--- config.mk ---
export PLATFORM = ihp-sg13g2
export DESIGN_NAME = alu_serial
export DESIGN_NICKNAME = d
export VERILOG_FILES = /design/src/rtl/alu_serial.sv
export SDC_FILE = /design/constraint.sdc
export NUM_CORES = 1
export LEC_CHECK = 0
export BUFFER_PORTS_ARGS = -buffer_cell sg13g2_buf_1
export CORE_ASPECT_RATIO = 0.75
export CORE_MARGIN = 24
export CORE_UTILIZATION = 50
export DETAILED_ROUTE_END_ITERATION = 10
export GPL_TIMING_DRIVEN = 0
export PLACE_DENSITY = 0.71
export SLEW_MARGIN = 20
export SYNTH_ARGS = -nofsm -noshare
export SYNTH_HDL_FRONTEND = slang
export SYNTH_SLANG_ARGS = --single-unit
--- constraint.sdc ---
create_clock -name clk -period 4.51 [get_ports clk]
set_input_delay 1.1275 -clock clk [delete_from_list [all_inputs] [get_ports clk]]
set_output_delay 1.1275 -clock clk [all_outputs]
set_load 0.05 [all_outputs]
--- src/rtl/alu_serial.sv ---
// alu_serial: sequential ALU with nibble-serial add/subtract/compare and single-cycle
// logic and shift operations. Results and NVZCH flags are registered and held until the
// next completion.
//
// Ports:
//   clk, rst_n         clock, synchronous active-low reset
//   start              request strobe, sampled only while idle
//   op                 0 ADC, 1 SBC, 2 AND, 3 OR, 4 XOR, 5 ASL, 6 LSR, 7 ROL, 8 ROR, 9 CMP
//   a, mem             accumulator and memory operands
//   target_bus         shift source select (0 = a, 1 = mem)
//   carry_in           ADC/SBC carry, ROL/ROR fill bit
//   decimal            BCD mode for ADC/SBC
//   busy               arithmetic operation in progress
//   done               one-cycle completion pulse
//   result             registered result
//   overflow, carry, half_carry, zero, negative   registered flags
//
// WIDTH must be a multiple of 4 and at least 8; WIDTH/4 must be divisible by NIB_PER_CYC.
module alu_serial #(
    parameter int unsigned WIDTH       = 8,
    parameter int unsigned NIB_PER_CYC = 1
) (
    input  logic             clk,
    input  logic             rst_n,
    input  logic             start,
    input  logic [3:0]       op,
    input  logic [WIDTH-1:0] a,
    input  logic [WIDTH-1:0] mem,
    input  logic             target_bus,
    input  logic             carry_in,
    input  logic             decimal,
    output logic             busy,
    output logic             done,
    output logic [WIDTH-1:0] result,
    output logic             overflow,
    output logic             carry,
    output logic             half_carry,
    output logic             zero,
    output logic             negative
);

    localparam int unsigned GW = 4 * NIB_PER_CYC;        // bits per arithmetic cycle
    localparam int unsigned K  = WIDTH / GW;             // arithmetic cycle count
    localparam int unsigned CW = (K > 1) ? $clog2(K) : 1;

    localparam logic [3:0] OpAdc = 4'd0;
    localparam logic [3:0] OpSbc = 4'd1;
    localparam logic [3:0] OpAnd = 4'd2;
    localparam logic [3:0] OpOr  = 4'd3;
    localparam logic [3:0] OpXor = 4'd4;
    localparam logic [3:0] OpAsl = 4'd5;
    localparam logic [3:0] OpLsr = 4'd6;
    localparam logic [3:0] OpRol = 4'd7;
    localparam logic [3:0] OpRor = 4'd8;
    localparam logic [3:0] OpCmp = 4'd9;

    typedef enum logic [0:0] {StIdle, StRun} state_e;

    state_e           state_q, state_d;
    logic [WIDTH-1:0] opa_q, opa_d;      // remaining a nibbles, consumed LSB first
    logic [WIDTH-1:0] opm_q, opm_d;      // remaining mem nibbles, pre-inverted for subtract
    logic [WIDTH-1:0] sum_q, sum_d;      // result nibbles shifted in from the top
    logic [CW-1:0]    cnt_q, cnt_d;
    logic             cy_q, cy_d;        // running carry between groups
    logic             dec_q, dec_d;
    logic             sub_q, sub_d;
    logic             ven_q, ven_d;      // overflow reported (ADC/SBC only)
    logic             hc_q, hc_d;        // nibble-0 carry captured in group 0

    logic [WIDTH-1:0] res_q, res_d;
    logic             done_q, done_d;
    logic             v_q, v_d;
    logic             c_q, c_d;
    logic             h_q, h_d;
    logic             z_q, z_d;
    logic             n_q, n_d;

    // One group of nibbles through the adder with optional BCD adjust.
    logic [GW-1:0]    grp_res;
    logic             grp_cout;
    logic             grp_h;
    logic             grp_bin_msb;
    logic             grp_a_msb;
    logic             grp_m_msb;
    logic             chain_c;
    logic [3:0]       nib_a;
    logic [3:0]       nib_m;
    logic [4:0]       s_bin;
    logic [4:0]       s_adj;

    always_comb begin
        chain_c     = cy_q;
        grp_res     = '0;
        grp_h       = 1'b0;
        grp_bin_msb = 1'b0;
        grp_a_msb   = 1'b0;
        grp_m_msb   = 1'b0;
        nib_a       = '0;
        nib_m       = '0;
        s_bin       = '0;
        s_adj       = '0;
        for (int j = 0; j < int'(NIB_PER_CYC); j++) begin
            nib_a = opa_q[4*j +: 4];
            nib_m = opm_q[4*j +: 4];
            s_bin = {1'b0, nib_a} + {1'b0, nib_m} + {4'b0, chain_c};
            s_adj = s_bin;
            if (dec_q && !sub_q) begin
                if (s_bin > 5'd9) begin
                    s_adj   = s_bin + 5'd6;
                    chain_c = 1'b1;
                end else begin
                    chain_c = 1'b0;
                end
            end else begin
                chain_c = s_bin[4];
                // BCD subtract: a nibble that borrowed wraps by 16, pull it back into 0..9
                if (dec_q && !s_bin[4]) begin
                    s_adj = s_bin - 5'd6;
                end
            end
            grp_res[4*j +: 4] = s_adj[3:0];
            if (j == 0) begin
                grp_h = chain_c;
            end
            if (j == int'(NIB_PER_CYC) - 1) begin
                grp_bin_msb = s_bin[3];
                grp_a_msb   = nib_a[3];
                grp_m_msb   = nib_m[3];
            end
        end
        grp_cout = chain_c;
    end

    // Single-cycle operations straight from the inputs.
    logic [WIDTH-1:0] src;
    logic [WIDTH-1:0] imm_res;
    logic             imm_c;

    always_comb begin
        src     = target_bus ? mem : a;
        imm_res = '0;
        imm_c   = 1'b0;
        case (op)
            OpAnd: imm_res = a & mem;
            OpOr:  imm_res = a | mem;
            OpXor: imm_res = a ^ mem;
            OpAsl: begin
                imm_res = {src[WIDTH-2:0], 1'b0};
                imm_c   = src[WIDTH-1];
            end
            OpLsr: begin
                imm_res = {1'b0, src[WIDTH-1:1]};
                imm_c   = src[0];
            end
            OpRol: begin
                imm_res = {src[WIDTH-2:0], carry_in};
                imm_c   = src[WIDTH-1];
            end
            OpRor: begin
                imm_res = {carry_in, src[WIDTH-1:1]};
                imm_c   = src[0];
            end
            default: begin
                imm_res = '0;
                imm_c   = 1'b0;
            end
        endcase
    end

    logic [WIDTH-1:0] sum_next;
    assign sum_next = (sum_q >> GW) | (WIDTH'(grp_res) << (WIDTH - GW));

    always_comb begin
        state_d = state_q;
        opa_d   = opa_q;
        opm_d   = opm_q;
        sum_d   = sum_q;
        cnt_d   = cnt_q;
        cy_d    = cy_q;
        dec_d   = dec_q;
        sub_d   = sub_q;
        ven_d   = ven_q;
        hc_d    = hc_q;
        res_d   = res_q;
        done_d  = 1'b0;
        v_d     = v_q;
        c_d     = c_q;
        h_d     = h_q;
        z_d     = z_q;
        n_d     = n_q;
        busy    = (state_q == StRun);

        case (state_q)
            StIdle: begin
                if (start) begin
                    if (op == OpAdc || op == OpSbc || op == OpCmp) begin
                        state_d = StRun;
                        cnt_d   = '0;
                        sum_d   = '0;
                        opa_d   = a;
                        sub_d   = (op != OpAdc);
                        opm_d   = (op != OpAdc) ? ~mem : mem;
                        cy_d    = (op == OpCmp) ? 1'b1 : carry_in;
                        dec_d   = (op != OpCmp) && decimal;
                        ven_d   = (op != OpCmp);
                    end else begin
                        res_d  = imm_res;
                        c_d    = imm_c;
                        v_d    = 1'b0;
                        h_d    = 1'b0;
                        n_d    = imm_res[WIDTH-1];
                        z_d    = (imm_res == '0);
                        done_d = 1'b1;
                    end
                end
            end
            StRun: begin
                opa_d = opa_q >> GW;
                opm_d = opm_q >> GW;
                cy_d  = grp_cout;
                sum_d = sum_next;
                cnt_d = cnt_q + CW'(1);
                if (cnt_q == '0) begin
                    hc_d = grp_h;
                end
                if (cnt_q == CW'(K - 1)) begin
                    state_d = StIdle;
                    done_d  = 1'b1;
                    res_d   = sum_next;
                    c_d     = grp_cout;
                    h_d     = (cnt_q == '0) ? grp_h : hc_q;
                    // Signed overflow from the unadjusted top-nibble sum
                    v_d     = ven_q && (grp_a_msb == grp_m_msb) && (grp_bin_msb != grp_a_msb);
                    n_d     = sum_next[WIDTH-1];
                    z_d     = (sum_next == '0);
                end
            end
            default: state_d = StIdle;
        endcase
    end

    always_ff @(posedge clk) begin
        if (!rst_n) begin
            state_q <= StIdle;
            opa_q   <= '0;
            opm_q   <= '0;
            sum_q   <= '0;
            cnt_q   <= '0;
            cy_q    <= 1'b0;
            dec_q   <= 1'b0;
            sub_q   <= 1'b0;
            ven_q   <= 1'b0;
            hc_q    <= 1'b0;
            res_q   <= '0;
            done_q  <= 1'b0;
            v_q     <= 1'b0;
            c_q     <= 1'b0;
            h_q     <= 1'b0;
            z_q     <= 1'b0;
            n_q     <= 1'b0;
        end else begin
            state_q <= state_d;
            opa_q   <= opa_d;
            opm_q   <= opm_d;
            sum_q   <= sum_d;
            cnt_q   <= cnt_d;
            cy_q    <= cy_d;
            dec_q   <= dec_d;
            sub_q   <= sub_d;
            ven_q   <= ven_d;
            hc_q    <= hc_d;
            res_q   <= res_d;
            done_q  <= done_d;
            v_q     <= v_d;
            c_q     <= c_d;
            h_q     <= h_d;
            z_q     <= z_d;
            n_q     <= n_d;
        end
    end

    assign done       = done_q;
    assign result     = res_q;
    assign overflow   = v_q;
    assign carry      = c_q;
    assign half_carry = h_q;
    assign zero       = z_q;
    assign negative   = n_q;

endmodule

## Word-level counts from Yosys, hierarchy flattened

Index checks and enable logic that the tools add are counted.

| storage, ports and cells | value |
|---|---|
| flip-flop bits (word level) | 45 |
| logic and storage cells | 120 |

| operators by class | value |
|---|---|
| add/sub/neg operators | 5 |
| magnitude comparators | 1 |
| eq/ne operators | 16 |
| multiplexer cells | 55 |
| bitwise gates (word level) | 7 |
| reduce and logical (&&, ||, !) cells | 19 |

Operator list:

| operator | count |
|---|---|
| $mux W8 | 11 |
| $pmux W8 S2 | 4 |
| $pmux W8 S7 | 1 |
| $mux W1 | 26 |
| $pmux W1 S2 | 10 |
| $eq A4 B3 Y1 const B | 4 |
| $logic_not A8 Y1 | 2 |
| $mux W4 | 3 |
| $and A8 B8 Y8 | 1 |
| $eq A4 B2 Y1 const B | 2 |
| $eq A4 B4 Y1 const B | 2 |
| $not A8 Y8 | 1 |
| $or A4 B8 Y8 | 1 |
| $or A8 B8 Y8 | 1 |
| $xor A8 B8 Y8 | 1 |
| $ne A2 B2 Y1 const B | 3 |
| $reduce_and A3 Y1 | 2 |
| $add A4 B4 Y5 | 1 |
| $add A5 B1 Y5 | 1 |
| $gt A5 B4 Y1 const B | 1 |
| $logic_and A1 B1 Y1 | 5 |
| $add A4 B3 Y4 const B | 1 |
| $eq A4 B1 Y1 const B | 1 |
| $logic_not A4 Y1 | 1 |
| 12 further kinds | 17 |

## Logic depth before layout (Yosys ltp)

| depth | value |
|---|---|
| word-level depth | 10 |
| mapped depth | 11 |
| mapped depth without buffers | 9 |

## Worst setup path after synthesis

OpenSTA, ideal clock, no wires.

| timing | value |
|---|---|
| kind | input-to-reg |
| start point | in target_bus |
| end point | reg z_q (netlist: zero) |
| arrival time | 2027 ps |
| slack | 2359 ps |
| cell stages on the path | 9 |
| cells stage by stage | buf_1 mux2_1 nand2b_1 nand2_1 a221oi_1 nand2_1 nor4_1 nor2_1 a21oi_1 |

| between the ends | value |
|---|---|
| longest elaborated chain between the ends | 6 |

Ends and longest elaborated chain:

| element | line | RTL |
|---|---|---|
| start: declaration | 29 | `input logic target_bus,` |
| $mux W8 | 140 | `src = target_bus ? mem : a;` |
| $pmux W8 S7 | 143 | `case (op)` |
| $logic_not A8 Y1 | 212 | `z_d = (imm_res == '0);` |
| $mux W1 | 196 | `if (op == OpAdc \|\| op == OpSbc \|\| op == OpCmp) begin` |
| $mux W1 | 195 | `if (start) begin` |
| $pmux W1 S2 | 193 | `case (state_q)` |
| end signal: assignment | 277 | `z_q <= z_d;` |
| end: declaration | 75 | `logic z_q, z_d;` |

Every way passes these cells. The select of a mux whose other input is x is not followed.
A chain may end at the register's enable or synchronous reset.

## Worst setup path after layout

| timing | value |
|---|---|
| start point | in op[3] |
| end point | reg z_q (netlist: zero) |

| between the ends | value |
|---|---|
| longest elaborated chain between the ends | 6 |
| elaborated cells on any way between the ends | 19 |
| classes of those cells | 10 x eq/ne; 4 x mux; 5 x reduce/logical |

Ends and longest elaborated chain:

| element | line | RTL |
|---|---|---|
| start: declaration | 26 | `input logic [3:0] op,` |
| $eq A4 B4 Y1 (tied with other cells) | 143 |  |
| $pmux W8 S7 | 143 |  |
| $logic_not A8 Y1 | 212 |  |
| $mux W1 | 196 |  |
| $mux W1 | 195 |  |
| $pmux W1 S2 | 193 |  |

Parallel ways exist; a longest one is shown, timed or not. The select of a mux whose other input is x is not followed.

==> summary.md <==
| Metric | Value |
|---|---|
| CTS sink cnt | 40 |
| Metal3 Use GR | 12.31% |
| Num CTS Buffers | 9 |
| Layout cell share with drive strength beyond 1 | 2.675% |
| Crit path required time | 4610 ps |
| Peak Freq | 400.6 MHz |
| Initial antenna violation count | 0 |
| Synthesis-to-finish area growth | 15.72% |
| Fin nets | 514 |
| Total chip power | 0.7649 mW |
| Max Clock Skew | 6.474 ps |
| Pre-Repair DR Iteration Count | 4 |
| Remaining antenna violation count | 0 |
| Min cycle time layout | 2496 ps |
| Fin. Hold Viols | 0 |
| Worst IR Drop VDD | 1.407 mV |
| CTS Root Cell | buf_4 |
| Syn. warnings | 1 |
| # hold bufs at CTS | 0 |
| Port Buffers | 37 |
| WP depth | 10 |
| Setup TNS | 0 ps |
| Synth top area share | 37.56% |
| Final wirelength | 11810 um |
| Placed insts | 477 |
| Die outline width | 166.0 um |
| Antenna cells | 0 |
| Final Wtd Congestion | 0.5211 |
| DR vias | 2939 |
| Data arrival, critical path | 2600 ps |
| Total die area | 0.02265 mm2 |
| RSZ-0062 raised after global routing | no |
| Avg WL per Cell | 24.30 um |
| Number of H-tree levels | 3 |
| # Max-Cap Violations | 0 |
| Register area share after synthesis | 37.56% |
| Hold-critical path depth | 2 |
| Synthesized instance count | 382 |
| Slowest cell delay on critical path | 330 ps |
| GRT busiest layer | Metal2 |
| Overflow after GRT | 0 |
| Fill cells | 570 |
| Largest fanout on the critical path | 8 |
| Worst Path Buf+Inv | 3 |
| Core Region | 0.009780 mm2 |
| Synth cell types | 30 |
| Vias in the first global route | 2935 |
| Post-synthesis cell area | 0.005218 mm2 |
| Reg2reg path depth | 10 |
| Std cell rows | 22 |
| CTS tree | done |
| Top cells by count, synth | 48 x nand2_1, 48 x nor2_1, 40 x dfrbpq_1 |
| Post-synth top flop | dfrbpq_1 |
| Initial Util | 53.36% |
| Leakage | 251.2 nW |
| Synth area leader | dfrbpq_1 |
| Post-CTS setup buffer count | 0 |
| Worst setup path class | input port to flop |
| Residual DRC | 0 |
| DP Wirelength | 9874 um |
| Maximum number of pins on one net before global-route repair | 9 |
| Total global-route track usage | 7.011% |
| Critical-path top delay cell | a221oi_1 |
| Crit start category | input port |
| Slew @ Worst Pin | 360.8 ps |
| Iteration-0 DRC Markers | 237 |
| Clock latency on the worst-skew pair | 220 ps |
| Avg Vias per Cell | 6.047 |
| Reg2Reg Setup Slack | 2470 ps |
| Post-route setup slack | 2014 ps |
| Finish-stage setup viols | 0 |
| Most frequent CP cell | buf_1 |
| Setup WS pre-CTS | 1819 ps |
| Clock-pin slew on the worst setup and hold paths | 40 ps |
| GRT Metal2 Usage | 16.23% |
| Ports | 41 |
| Quantity of gates resized following cts | 0 |
| Max Slew Vio Count | 0 |
| Final Cycle Share | 55.35% |
| Die H | 136.5 um |
| Status | completed |
| Avg Inst Size Synth | 13.66 um2 |
| Max-fanout violation count | 0 |
| Crit-path leading delay family | compound AO/OA/AOI/OAI gates |
| Num tapcells | 0 |
| Hold Path Class | flop to flop |
| Flops & latches, synth | 40 |
| Metal4 Use GR | 0% |
| Fin Hold WS | 292.5 ps |
| Area contributors post-synth | dfrbpq_1 38%, nand2_1 6.7%, nor2_1 6.7% |
| CP Capture Type | flop |
| First-pass GRT wire length | 18390 um |
| Final cell count without fillers | 486 |
| Critical-path cell list | buf_1 -> buf_1 -> buf_1 -> nand2_1 -> a21oi_1 -> a221oi_1 -> nand2_1 -> nor4_1 -> nor2_1 -> a21oi_1 |
| Power density over cell area | 126.7 mW/mm2 |
| Worst slew margin | 85.61% |
| Clock tree buffer depth | 2 |
-- layout make-up --
cell class	instances	area [um2]	area share (%)
plain buffers	22	161.5	2.674
repair buffers	56	406.4	6.731
flip-flops and latches	40	1960	32.45
clock buffers	9	130.6	2.163
multi-input cells	307	3025	50.09
tie cells	40	290.3	4.808
inverters	12	65.32	1.082
-- power by group --
group	switching (mW)	total, mW	internal [mW]
Sequential	0.00510	0.500	0.495
Clock	0.0795	0.153	0.0732
Combinational	0.0745	0.112	0.0374
-- placed cells by master (no fill, tap or decap), types with 3 or more instances in the layout --
master and instances:
buf_1 77, nor2_1 48, nand2_1 48, dfrbpq_1 40
tiehi 40, a21oi_1 34, o21ai_1 23, and2_1 22
a22oi_1 22, nand3_1 18, xnor2_1 16, a221oi_1 13
mux2_1 13, inv_1 12, nand2b_1 10, buf_4 9
nor2b_1 7, nor3_1 6, a21o_1 5, nor4_1 5
xor2_1 3, nand4_1 3
-- per-layer routing --
metal / wire length (um) / vias up
Metal3: 5820 / 85
Metal2: 5573 / 1317
Metal5: 0 / -
Metal4: 414 / 0
Metal1: - / 1537
-- per-stage QoR --
step                cell area, um2  utilization, %
finish                        6038           61.74
floorplan                     5501               -
CTS                           6038           61.74
global route                  6038           61.74
global placement              5770           59.00
detailed placement            5908           60.41
-- sequential cells by signal, indices dropped and copies added (netlist names) --
name and cells:
result 8, overflow 1, dec_q 1, carry 1, busy 1, cy_q 1
sub_q 1, sum_q 4, half_carry 1, cnt_q 1, done 1, opm_q 8
zero 1, hc_q 1, ven_q 1, opa_q 8
-- worst reg2reg max path, delay by kind of cell, from the launching register on --
family	cells	stage delay [ps]
AOI/OAI and AO/OA	3	640
xor gates and xnor gates	1	130
buffers and inverters	3	400
DFF	1	190
muxes	1	190
and+or+nand+nor	2	370
-- worst paths after layout --
kind / from / to
max: op[3] / zero$_SDFFE_PN0P_
min: result[6]$_SDFFE_PN0P_ / result[6]$_SDFFE_PN0P_
max reg2reg: opm_q[1]$_SDFFE_PN0P_ / zero$_SDFFE_PN0P_
min reg2reg: result[6]$_SDFFE_PN0P_ / result[6]$_SDFFE_PN0P_
-- kinds of logic after synthesis --
logic type,after synthesis,synth area share [%]
buffers and inverters,34,4.347
and+or+nand+nor,177,28.45
muxes,14,4.903
other,1,0.1391
AOI/OAI and AO/OA,97,19.32
DFF,40,37.56
xor gates and xnor gates,19,5.286
No activity file was read; power rests on OpenSTA's default activity.
